File: config.mk
export PLATFORM = ihp-sg13g2
export DESIGN_NAME = alu_dispatch
export DESIGN_NICKNAME = d
export VERILOG_FILES = /design/src/rtl/alu_dispatch.sv
export SDC_FILE = /design/constraint.sdc
export NUM_CORES = 1
export LEC_CHECK = 0
export BUFFER_PORTS_ARGS = -buffer_cell sg13g2_buf_2
export CORE_ASPECT_RATIO = 1.75
export CORE_MARGIN = 20
export CORE_UTILIZATION = 51
export DETAILED_ROUTE_END_ITERATION = 10
export PLACE_DENSITY_LB_ADDON = 0.1
export SLEW_MARGIN = 10
export SYNTH_ARGS = -nofsm -noshare
export SYNTH_HDL_FRONTEND = slang
export SYNTH_SLANG_ARGS = --single-unit
File: constraint.sdc
create_clock -name clk -period 5.9 [get_ports clk]
set_clock_uncertainty 0.15 [all_clocks]
set_input_delay 0.295 -clock clk [delete_from_list [all_inputs] [get_ports clk]]
set_output_delay 0.295 -clock clk [all_outputs]
set_load 0.02 [all_outputs]
File: src/rtl/alu_dispatch.sv
// Sequential front-end for the 8-bit sum/minus/multiply/division/compare cells.
// Latches one request, lets the cells settle for EXEC_CYCLES, then holds the captured result.
module alu_dispatch #(
    parameter int EXEC_CYCLES = 1
) (
    input  logic        clk,
    input  logic        rst,
    input  logic        in_valid,
    output logic        in_ready,
    input  logic [2:0]  in_op,
    input  logic [7:0]  in_a,
    input  logic [7:0]  in_b,
    output logic        out_valid,
    input  logic        out_ready,
    output logic [15:0] out_result,
    output logic        out_zero,
    output logic        out_dz,
    output logic        out_err
);

    typedef enum logic [1:0] {
        IDLE = 2'd0,
        EXEC = 2'd1,
        DONE = 2'd2
    } state_t;

    localparam logic [3:0] COUNT_LOAD = 4'(EXEC_CYCLES - 1);

    state_t      state_reg, state_next;
    logic [3:0]  count_reg, count_next;
    logic [2:0]  op_reg;
    logic [7:0]  a_reg, b_reg;
    logic [15:0] result_reg;
    logic        zero_reg, dz_reg, err_reg;
    logic        accept, capture;

    // Combinational arithmetic cells, driven only from the latched request.
    logic [7:0]  sum8, diff8, div_q, div_r, safe_b;
    logic [15:0] prod16, cell_result;
    logic        cell_dz, cell_err, cell_zero;

    assign sum8   = a_reg + b_reg;
    assign diff8  = a_reg - b_reg;
    assign prod16 = 16'(a_reg) * 16'(b_reg);
    // Substitute divisor keeps the divider free of X when B is zero; its output is discarded then.
    assign safe_b = (b_reg == 8'd0) ? 8'd1 : b_reg;
    assign div_q  = a_reg / safe_b;
    assign div_r  = a_reg % safe_b;

    always_comb begin
        cell_result = 16'h0000;
        cell_dz     = 1'b0;
        cell_err    = 1'b0;
        case (op_reg)
            3'b000: cell_result = {8'h00, sum8};
            3'b001: cell_result = {8'h00, diff8};
            3'b010: cell_result = prod16;
            3'b011: begin
                if (b_reg == 8'd0) begin
                    cell_dz = 1'b1;
                end else begin
                    cell_result = {div_r, div_q};
                end
            end
            3'b100: cell_result = {15'b0, a_reg == b_reg};
            3'b101: cell_result = {15'b0, a_reg > b_reg};
            3'b110: cell_result = {15'b0, a_reg < b_reg};
            default: cell_err = 1'b1;
        endcase
    end

    assign cell_zero = (cell_result == 16'h0000);

    always_comb begin
        state_next = state_reg;
        count_next = count_reg;
        accept     = 1'b0;
        capture    = 1'b0;
        case (state_reg)
            IDLE: begin
                if (in_valid) begin
                    accept     = 1'b1;
                    count_next = COUNT_LOAD;
                    state_next = EXEC;
                end
            end
            EXEC: begin
                if (count_reg == 4'd0) begin
                    capture    = 1'b1;
                    state_next = DONE;
                end else begin
                    count_next = count_reg - 4'd1;
                end
            end
            DONE: begin
                if (out_ready) begin
                    state_next = IDLE;
                end
            end
            default: state_next = IDLE;
        endcase
    end

    always_ff @(posedge clk or posedge rst) begin
        if (rst) begin
            state_reg  <= IDLE;
            count_reg  <= 4'd0;
            op_reg     <= 3'd0;
            a_reg      <= 8'd0;
            b_reg      <= 8'd0;
            result_reg <= 16'h0000;
            zero_reg   <= 1'b0;
            dz_reg     <= 1'b0;
            err_reg    <= 1'b0;
        end else begin
            state_reg <= state_next;
            count_reg <= count_next;
            if (accept) begin
                op_reg <= in_op;
                a_reg  <= in_a;
                b_reg  <= in_b;
            end
            // Result and flags persist past DONE until the next capture.
            if (capture) begin
                result_reg <= cell_result;
                zero_reg   <= cell_zero;
                dz_reg     <= cell_dz;
                err_reg    <= cell_err;
            end
        end
    end

    assign in_ready   = (state_reg == IDLE);
    assign out_valid  = (state_reg == DONE);
    assign out_result = result_reg;
    assign out_zero   = zero_reg;
    assign out_dz     = dz_reg;
    assign out_err    = err_reg;

endmodule

## Word level (Yosys, flattened, before mapping)

Index checks and enable logic that the tools add are counted.

| word-level totals | value |
|---|---|
| output and inout port bits | 21 |
| flip-flop bits (word level) | 44 |
| input port bits | 23 |

| operators by class | value |
|---|---|
| multipliers | 1 |
| equality and inequality tests | 13 |
| $add $sub $neg | 3 |
| order comparisons | 2 |
| reductions and logical operators | 9 |
| muxes and demuxes | 17 |
| div/mod/pow operators | 2 |

Operators with widths:

| kind | number |
|---|---|
| one-hot mux 16 bit (7 select lines) | 1 |
| logical NOT 16 bit | 1 |
| multiplier 8 x 8 -> 16 bit | 1 |
| 2-to-1 mux 16 bit | 1 |
| == test 3 bit, second input constant | 3 |
| adder 8 bit | 1 |
| divider 8 x 8 -> 8 bit | 1 |
| == test 8 bit | 1 |
| greater-than comparator 8 bit | 1 |
| logical NOT 8 bit | 1 |
| < comparator 8 bit | 1 |
| modulo 8 x 8 -> 8 bit | 1 |
| 2-to-1 mux 4 bit | 2 |
| 2-to-1 mux 8 bit | 1 |
| one-hot mux 4 bit (2 select lines) | 1 |
| subtractor 8 bit | 1 |
| 2-to-1 mux 1 bit | 7 |
| OR reduction 7 bit | 1 |
| == test 3 x 2 -> 1 bit, second input constant | 2 |
| 2-to-1 mux 2 bit | 3 |
| inequality test 2 bit, second input constant | 3 |
| one-hot mux 2 bit (3 select lines) | 1 |
| AND reduction 3 bit | 2 |
| logical NOT 4 bit | 1 |
| 8 further kinds | 8 |

## Depth between registers and ports, before layout

Gate-level depths: netlist (run 1).

| depth | value |
|---|---|
| word-level depth | 6 |
| depth in mapped cells | 43 |

## Least setup slack after synthesis (run 1)

OpenSTA, ideal clock, no wires.

| timing path | value |
|---|---|
| path kind | flip-flop to flip-flop |
| from | reg b_reg[2] |
| to | reg zero_reg (netlist: out_zero) |
| data required time | 5.621 ns |
| data arrival time | 5.386 ns |
| buffers on the path | 13 |
| setup slack | 0.235 ns |
| stages on the path, launching flop included | 42 |
| period minus slack after synthesis | 5.665 ns |
| library setup time | 0.129 ns |
| cell sequence | dfrbpq_1 > buf_8 > nor4_2 > nand4_1 > and4_1 > buf_4 > o21ai_1 > mux2_2 > buf_8 > a221oi_1 > buf_4 > o21ai_1 > buf_4 > a22oi_1 > buf_1 > a221oi_1 > nor4_2 > buf_8 > [... 6 more ...] > buf_2 > a221oi_1 > or4_1 > a221oi_1 > buf_4 > a21o_1 > buf_8 > a221oi_1 > nor4_2 > mux2_1 > and4_1 > buf_4 > a221oi_1 > buf_4 > mux2_1 > nor4_2 > nand4_1 > o21ai_1 |

| between the ends | value |
|---|---|
| longest elaborated chain between the ends | 6 |

Ends and longest elaborated chain:

| item | line | RTL |
|---|---|---|
| start, declared | 32 | `logic [7:0] a_reg, b_reg;` |
| start signal, assigned | 121 | `b_reg <= in_b;` |
| logical NOT 8 bit | 46, 59 |  |
| 2-to-1 mux 8 bit | 46 | `assign safe_b = (b_reg == 8'd0) ? 8'd1 : b_reg;` |
| divider 8 x 8 -> 8 bit / modulo 8 x 8 -> 8 bit (equally long branches) | 47, 48 |  |
| 2-to-1 mux 16 bit | 59 | `if (b_reg == 8'd0) begin` |
| one-hot mux 16 bit (7 select lines) (*) | 54 | `case (op_reg)` |
| logical NOT 16 bit (*) | 72 | `assign cell_zero = (cell_result == 16'h0000);` |
| end signal, assigned | 126 | `zero_reg <= cell_zero;` |
| end, declared | 34 | `logic zero_reg, dz_reg, err_reg;` |

Every way passes the cells marked *; elsewhere a longest branch is shown, timed or not.
A chain may end at the register's enable or synchronous reset.

## Worst setup path in the final report (run 1)

Ends and elaborated chain as after synthesis.

==> results.cfg, run 1 <==
[route]
viasPerCell = 6.999
drc_errors = 0
drt_iter0_drc = 829
wl_per_cell_um = 28.69
drt_pre_antenna_iters = 5
vias = 9554
wirelength_mm = 39.16
drtAntennaViolNets = 0

[layout]
diodes = 0
drive_above_1_share_pct = 8.352
seq_area_um2 = 2168
postLayoutCoreUtil_pct = 56.37
fin_cells = 1365
nets = 1386
largest_reg_flops = 16
syn_to_final_growth_pct = 8.207
fillers = 1701
multiInputGateArea_um2 = 10820

[logic_synthesis]
ys_warn_count = 1
ys_types = 34
ys.flop_type = dfrbpq_1
syn-cell-area_um2 = 14060
syn_avg_cell_area_um2 = 11.38
ys_seq_area_share_pct = 15.33
synth-seq-cells = 44
syn-num-nets = 1259
synth_cells = 1236

[global_routing]
grt_overflow = 0
grt_pass1_vias = 8340
grt_max_degree = 9
grt_use_total_pct = 11.84
grt_pass1_wl_mm = 57.95
antenna_found_initial = 0

[setup_path]
cp_max_fo = 7
worst_ep_arrival_time_ns = 5.69
critPathKind = flip-flop to flip-flop
slowest_delay_ns = 0.28
crit_path_end_kind = flip-flop
cpMaxStageDelayCell = or4_1
setup.worst_path.start_class = flip-flop
r2r_cells = 34
required_ns = 5.80

[clocking]
clock_sinks = 44
clockBufferDepth = 2
root_buffer = buf_8
htree_num_levels = 3
cts_buffers = 9
clk_pin_slew_ns = 0.03
cts_tree = built
insertion_delay_ns = 0.18

[timing]
post-route-min-period_ns = 5.790
rsz0062_at_grt = yes
holdWs_ns = 0.1345
fmax_ghz = 0.1727
tns_ns = 0
hold_viol = 0
maxSlewHeadroom_pct = 75.68
drv_fanout = 0
drv_slew = 0
worst_pin_slew_ns = 0.6098
period_share_pct = 98.14
setup_violations = 0

[die]
core_um2 = 26990
die_x_um = 165.5
die_h_um = 259.7
num_tap_cells = 0
dieArea_um2 = 42980
ios = 44
num_rows = 57
start_util_pct = 52.09

[placed_design]
place_congestion = 0.5460
dpl.hpwl_mm = 32.09
port_buffers = 43
dp_cells = 1305

[flow_run]
max_cap_violations = 0

[outcome]
status = complete, no violations

[hold_path]
holdPathStages = 2
hp-class = flip-flop to flip-flop
metrics by stage:
step	setup WS [ns]	cell area, um^2
after global routing	-0.2363	15220
after detailed placement	-0.02458	14460
final	0.1096	15220
after floorplan	0.2352	14060
after CTS	0.04271	14730
after global placement	0.08916	14460
worst max-delay path, delay by kind of cell, from the launching register on:
| kind | cells | cell delay, ns |
|---|---|---|
| compound gates | 13 | 1.94 |
| xor+xnor | 1 | 0.14 |
| buf+inv | 6 | 0.81 |
| flops | 1 | 0.22 |
| mux | 2 | 0.38 |
| simple gates | 12 | 2.04 |
worst paths after layout:
path / startpoint / end / slack (ns)
worst min-delay path: out_err / out_err / 0.13
worst max register to register: b_reg[2] / out_zero / 0.11
min in group asynchronous: rst / out_result[1] / 0.24
worst max-delay path: b_reg[2] / out_zero / 0.11
max in group asynchronous: rst / a_reg[4] / 4.49
worst min register to register: out_err / out_err / 0.13
per-layer routing:
| metal | routed length, um | track usage [%] | vias to the layer above |
|---|---|---|---|
| Metal4 | 4813 | 1.368 | 2 |
| Metal1 | - | - | 4562 |
| Metal2 | 20210 | 32.58 | 4334 |
| Metal3 | 14130 | 15.09 | 656 |
| Metal5 | 2 | 0 | - |
synth_stat cells, types with 26 or more instances:
cell type  count  area, um^2
nor3_1        35       317.5
nor2_1       124       899.9
dfrbpq_1      44        2156
a21o_1        32       406.4
xnor2_1      104        1510
xor2_1        26       377.4
and2_1        32       290.3
a21oi_1       90       816.5
a221oi_1      36       522.5
inv_1         45       244.9
nand2_1      166        1205
mux2_1        39       707.6
nand3_1       37       335.7
o21ai_1      127        1152
buf_1         82       595.1
nand2b_1      28       254.0
cell families after synthesis:
group	synth area share [%]
AOI/OAI and AO/OA	22.64
DFF	15.33
muxes	5.175
buffers and inverters	8.684
xor gates and xnor gates	13.42
and+or+nand+nor	34.75
layout make-up:
class / instances / area share, %
clock buffers: 9 / 1.395
clock inverters: 4 / 0.1431
multi-input cells: 1039 / 71.13
inverters: 45 / 1.610
flip-flops and latches: 44 / 14.25
repair buffers: 224 / 11.47
cells in the final DEF (no fill, tap or decap), types with 3 or more instances in the layout:
cell | Yosys | routed
nor4_2 | 5 | 12
dfrbpq_2 | 0 | 7
dfrbpq_1 | 44 | 37
and3_1 | 5 | 5
or2_1 | 25 | 24
nand2_2 | 0 | 3
and2_1 | 32 | 31
mux2_1 | 39 | 39
a221oi_1 | 36 | 36
xnor2_1 | 104 | 104
nand2_1 | 166 | 163
a22oi_1 | 25 | 25
nor2b_1 | 18 | 18
buf_1 | 82 | 161
a21oi_2 | 1 | 3
a21o_1 | 32 | 30
o21ai_1 | 127 | 127
nor3_1 | 35 | 34
nand3_1 | 37 | 37
or4_1 | 14 | 14
nand4_1 | 24 | 24
inv_1 | 45 | 49
nor2_2 | 0 | 4
nand3b_1 | 4 | 4
xor2_1 | 26 | 26
nand2b_1 | 28 | 27
and4_1 | 10 | 8
nor2_1 | 124 | 120
a21oi_1 | 90 | 88
or3_1 | 8 | 7
nor4_1 | 20 | 13
buf_2 | 6 | 62
buf_8 | 4 | 9
repair_timing:
action,4_1_cts,5_1_grt
setup endpoints to repair,2,10
pin swaps,3,40
setup buffers,5,43
resized for setup,1,44
hold buffers,0,0
Power of run 1 is left out: the tool's default activity adds up to more than one toggle a clock period on the data nets, which glitch-free logic cannot reach.
==> inputs of run 2 (changes only) <==
--- a/config.mk
+++ b/config.mk
@@ -8,5 +8,5 @@
 export BUFFER_PORTS_ARGS = -buffer_cell sg13g2_buf_2
 export CORE_ASPECT_RATIO = 1.75
-export CORE_MARGIN = 20
+export CORE_MARGIN = 22
 export CORE_UTILIZATION = 51
 export DETAILED_ROUTE_END_ITERATION = 10
==> constraint.sdc (replaced) <==
create_clock -name clk -period 5.9 [get_ports clk]
set_clock_uncertainty 0.15 [all_clocks]
set_input_delay 1.18 -clock clk [delete_from_list [all_inputs] [get_ports clk]]
set_output_delay 1.18 -clock clk [all_outputs]
set_load 0.02 [all_outputs]
==> run 2 against run 1 <==
Die area up 4.0%. Cell count down 0.51%. Sequential share of layout area shrank 0.12 points. Via count decreased by 0.45%. Non-clock buffer count down 7. Setup slack improved by 0.12 ns. Core utilization rose by 0.48 points. Fmax grew 2.2%. Wire length shrank 1.3%. Highest routed layer unchanged. Flip-flop and latch count is the same. Cell area increased by 0.85%. Register-to-register slack better by 0.12 ns.
==> results.cfg, run 2 (synthesized netlist as in run 1, its figures left out) <==
[clocking]
cts_buffers = 9
clock_sinks = 44
htree_num_levels = 3
insertion_delay_ns = 0.21
root_buffer = buf_8
cts_tree = built
clk_pin_slew_ns = 0.03
clockBufferDepth = 2
cts_hold_buf = 0

[layout]
largest_reg_flops = 16
final_common_cell = nand2_1
fillers = 1674
diodes = 0
post-route-cell-area_um2 = 15340
final_cell_mix = nand2_1, buf_1, o21ai_1, nor2_1, xnor2_1
drive_above_1_share_pct = 8.174
multiInputGateArea_um2 = 10800
seq_area_um2 = 2168
syn_to_final_growth_pct = 9.123
nets = 1379

[setup_path]
critPathKind = flip-flop to flip-flop
crit_path_end_kind = flip-flop
slowest_delay_ns = 0.27
setup.worst_path.start_class = flip-flop
r2r_setup_slack_ns = 0.23
cpMaxStageDelayCell = or4_1
critical_path.most_common_cell = a221oi_1
cp_max_fo = 6
required_ns = 5.83
worst_ep_arrival_time_ns = 5.60

[global_routing]
grt_pass1_vias = 8400
grt_pass1_wl_mm = 57.43
grt_use_total_pct = 11.28
antenna_found_initial = 0
grt_max_degree = 9
grt_overflow = 0

[route]
wirelength_mm = 38.65
drc_errors = 0
wl_per_cell_um = 28.46
drt_pre_antenna_iters = 4
viasPerCell = 7.004
vias = 9511
drtAntennaViolNets = 0
drt_iter0_drc = 803

[die]
die_x_um = 169.5
core_um2 = 26990
dieArea_um2 = 44700
num_tap_cells = 0
start_util_pct = 52.09
num_rows = 57
ios = 44
die_h_um = 263.7

[timing]
worst_pin_slew_ns = 0.4991
maxSlewHeadroom_pct = 80.09
setup_violations = 0
tns_ns = 0
fmax_ghz = 0.1764
drv_fanout = 0
hold_viol = 0
post-route-min-period_ns = 5.668
period_share_pct = 96.07
drv_slew = 0

[hold_path]
hp-class = flip-flop to flip-flop

[placed_design]
dpl.hpwl_mm = 32.07
port_buffers = 43
place_congestion = 0.5341
dpl_cell_area_um2 = 14480

[outcome]
status = complete, no violations

[flow_run]
max_cap_violations = 0
-- run 2: final timing paths --
check,from,depth (start not counted),end
hold / removal,out_err,2,out_err
max in group asynchronous,rst,5,b_reg[5]
hold reg to reg,out_err,2,out_err
min in group asynchronous,rst,2,out_result[4]
setup reg to reg,b_reg[2],32,out_zero
setup / recovery,b_reg[2],32,out_zero
-- run 2: critical path, delay by kind of cell (launching register included) --
family | cells | cell delay, ns
flops | 1 | 0.20
simple gates | 12 | 2.19
buf+inv | 4 | 0.53
compound gates | 13 | 1.90
mux | 3 | 0.58
-- run 2: timing repair --
action                                  4_1_cts  5_1_grt
pin swaps                                     3       38
hold endpoints to repair                      0        0
setup buffers                                 3       34
endpoints found under the setup margin        1       10
resized for setup                             5       41
-- run 2: routing by layer --
| metal | vias up | GRT usage, % | share of wire (%) | wire [um] |
|---|---|---|---|---|
| Metal5 | - | 0 | 0.065 | 25 |
| Metal4 | 7 | 1.039 | 11 | 4248 |
| Metal3 | 572 | 14.60 | 37 | 14400 |
| Metal2 | 4375 | 31.60 | 52 | 19980 |
| Metal1 | 4557 | - | - | - |
-- run 2: cell type report --
type | instances | share of cell area [%]
multi-input combinational | 1039 | 70.37
sequential | 44 | 14.13
timing repair buffer | 217 | 11.25
clock buffer | 9 | 2.519
inverter | 45 | 1.596
clock inverter | 4 | 0.1419
-- run 2: through the flow --
stage	std cells	utilization (%)	hold WS, ns	setup slack [ns]
after floorplan	1236	-	0.1212	0.2352
after CTS	1324	55.39	0.1361	0.0002904
after global routing	1358	56.85	0.1525	-0.1007
final	1358	56.85	0.1332	0.2318
after global placement	1308	53.64	0.1245	0.05259
after detailed placement	1308	53.64	0.1257	-0.07840
Power of run 2 is left out for the same reason.
==> inputs of run 3 (changes only) <==
Settings changed: PLACE_DENSITY set to 0.7, PLACE_DENSITY_LB_ADDON 0.1 to not set.
==> run 3 against run 2 <==
Setup slack got worse by 0.018 ns. Sequential share of layout area barely moved. Wire length fell by 2.3%. Global-route usage fell by 0.13 points.
==> results.cfg, run 3 (synthesized netlist as in run 1, its figures left out) <==
[global_routing]
antenna_found_initial = 0
grt_max_degree = 9
grt_pass1_wl_mm = 57.38
grt_overflow = 0
grt_pass1_vias = 8611
grt_use_total_pct = 11.14

[outcome]
status = complete, no violations

[hold_path]
hp-class = flip-flop to flip-flop
holdPathStages = 2
min_from = out_err
whs_endpoint = out_err

[clocking]
cts_buffers = 9
clk_pin_slew_ns = 0.03
insertion_delay_ns = 0.18
cts_tree = built
clockBufferDepth = 2
cts_hold_buf = 0
htree_num_levels = 3
clock_sinks = 44
root_buffer = buf_8

[die]
die_h_um = 263.7
ios = 44
dieArea_um2 = 44700
num_tap_cells = 0
die_x_um = 169.5
core_um2 = 26990
num_rows = 57
start_util_pct = 52.09

[timing]
drv_fanout = 0
period_share_pct = 96.37
worst_pin_slew_ns = 0.5385
fin_ws_ns = 0.2139
post-route-min-period_ns = 5.686
fmax_ghz = 0.1759
hold_viol = 0
tns_ns = 0
setup_violations = 0
drv_slew = 0
maxSlewHeadroom_pct = 78.52

[setup_path]
setup.worst_path.start_class = flip-flop
critical_path.most_common_cell = buf_2
cpMaxStageDelayCell = nor4_2
cp_max_fo = 7
timing.rr.start = b_reg[3]
timing.rr.end = out_zero
critPathKind = flip-flop to flip-flop
crit_path_end_kind = flip-flop
r2r_cells = 38
worst_ep_arrival_time_ns = 5.58
r2r_setup_slack_ns = 0.21
slowest_delay_ns = 0.23
startpoint = b_reg[3]
required_ns = 5.80

[route]
drtAntennaViolNets = 0
drt_iter0_drc = 734
wl_metal2_mm = 17.98
vias = 9651
viasPerCell = 6.993
wl_per_cell_um = 27.37
drc_errors = 0
wl_metal3_mm = 14.10
wirelength_mm = 37.78
wl_metal4_mm = 5.612
drt_pre_antenna_iters = 5

[placed_design]
place_congestion = 0.5390
dpl.hpwl_mm = 30.72
port_buffers = 43
dp_slack_ns = -0.1040

[layout]
drive_above_1_share_pct = 8.188
fillers = 1645
diodes = 0
multiInputGateArea_um2 = 10790
final_common_cell = buf_1
postLayoutCoreUtil_pct = 56.77
nets = 1401
seq_area_um2 = 2163
syn_to_final_growth_pct = 8.980
final_cell_mix = buf_1, nand2_1, o21ai_1, nor2_1, xnor2_1
largest_reg_flops = 16

[flow_run]
max_cap_violations = 0
## run 3: cell count changes in the layout (fill, tap and decap cells not counted), sizes merged
cell	delta
buf	+22
## run 3: routing by layer
layer | global-route usage, % | vias up | share of wire, %
Metal1 | - | 4591 | -
Metal2 | 30.38 | 4383 | 48
Metal3 | 14.45 | 664 | 37
Metal4 | 1.836 | 13 | 15
Metal5 | 0 | - | 0.22
## run 3: area by class of cell
cell class	count	area share [%]
sequential	44	14.11
multi-input combinational	1039	70.39
clock buffer	9	1.385
inverter	45	1.598
clock inverter	4	0.1421
timing repair buffer	239	12.37
## run 3: critical path: cells and delay by family, from the launching register on
family,cells,cell delay [ns]
xor+xnor,1,0.12
mux,2,0.36
flops,1,0.21
simple gates,11,1.85
compound gates,14,1.70
buf+inv,10,1.16
## run 3: worst max path at each step
stage | to | slack (ns) | cells past startpoint
floorplan | out_zero | 0.24 | 41
global placement | out_zero | 0.06 | 34
detailed placement | out_zero | -0.10 | 34
CTS | out_zero | 0.005 | 32
global route | out_zero | -0.13 | 37
finish | out_zero | 0.21 | 38
## run 3: stage by stage
step,std cells,hold slack (ns),cell area [um^2]
2_1_floorplan,1236,0.1212,14060
3_3_place_gp,1315,0.1254,14520
3_5_place_dp,1315,0.1263,14520
4_1_cts,1330,0.1409,14790
5_1_grt,1380,0.1624,15320
6_report,1380,0.1410,15320
## run 3: what timing repair did
action	in CTS	in global routing
pin swaps	2	52
setup endpoints to repair	2	9
setup buffers	2	50
gates resized for setup	4	40
Power of run 3 is left out for the same reason.
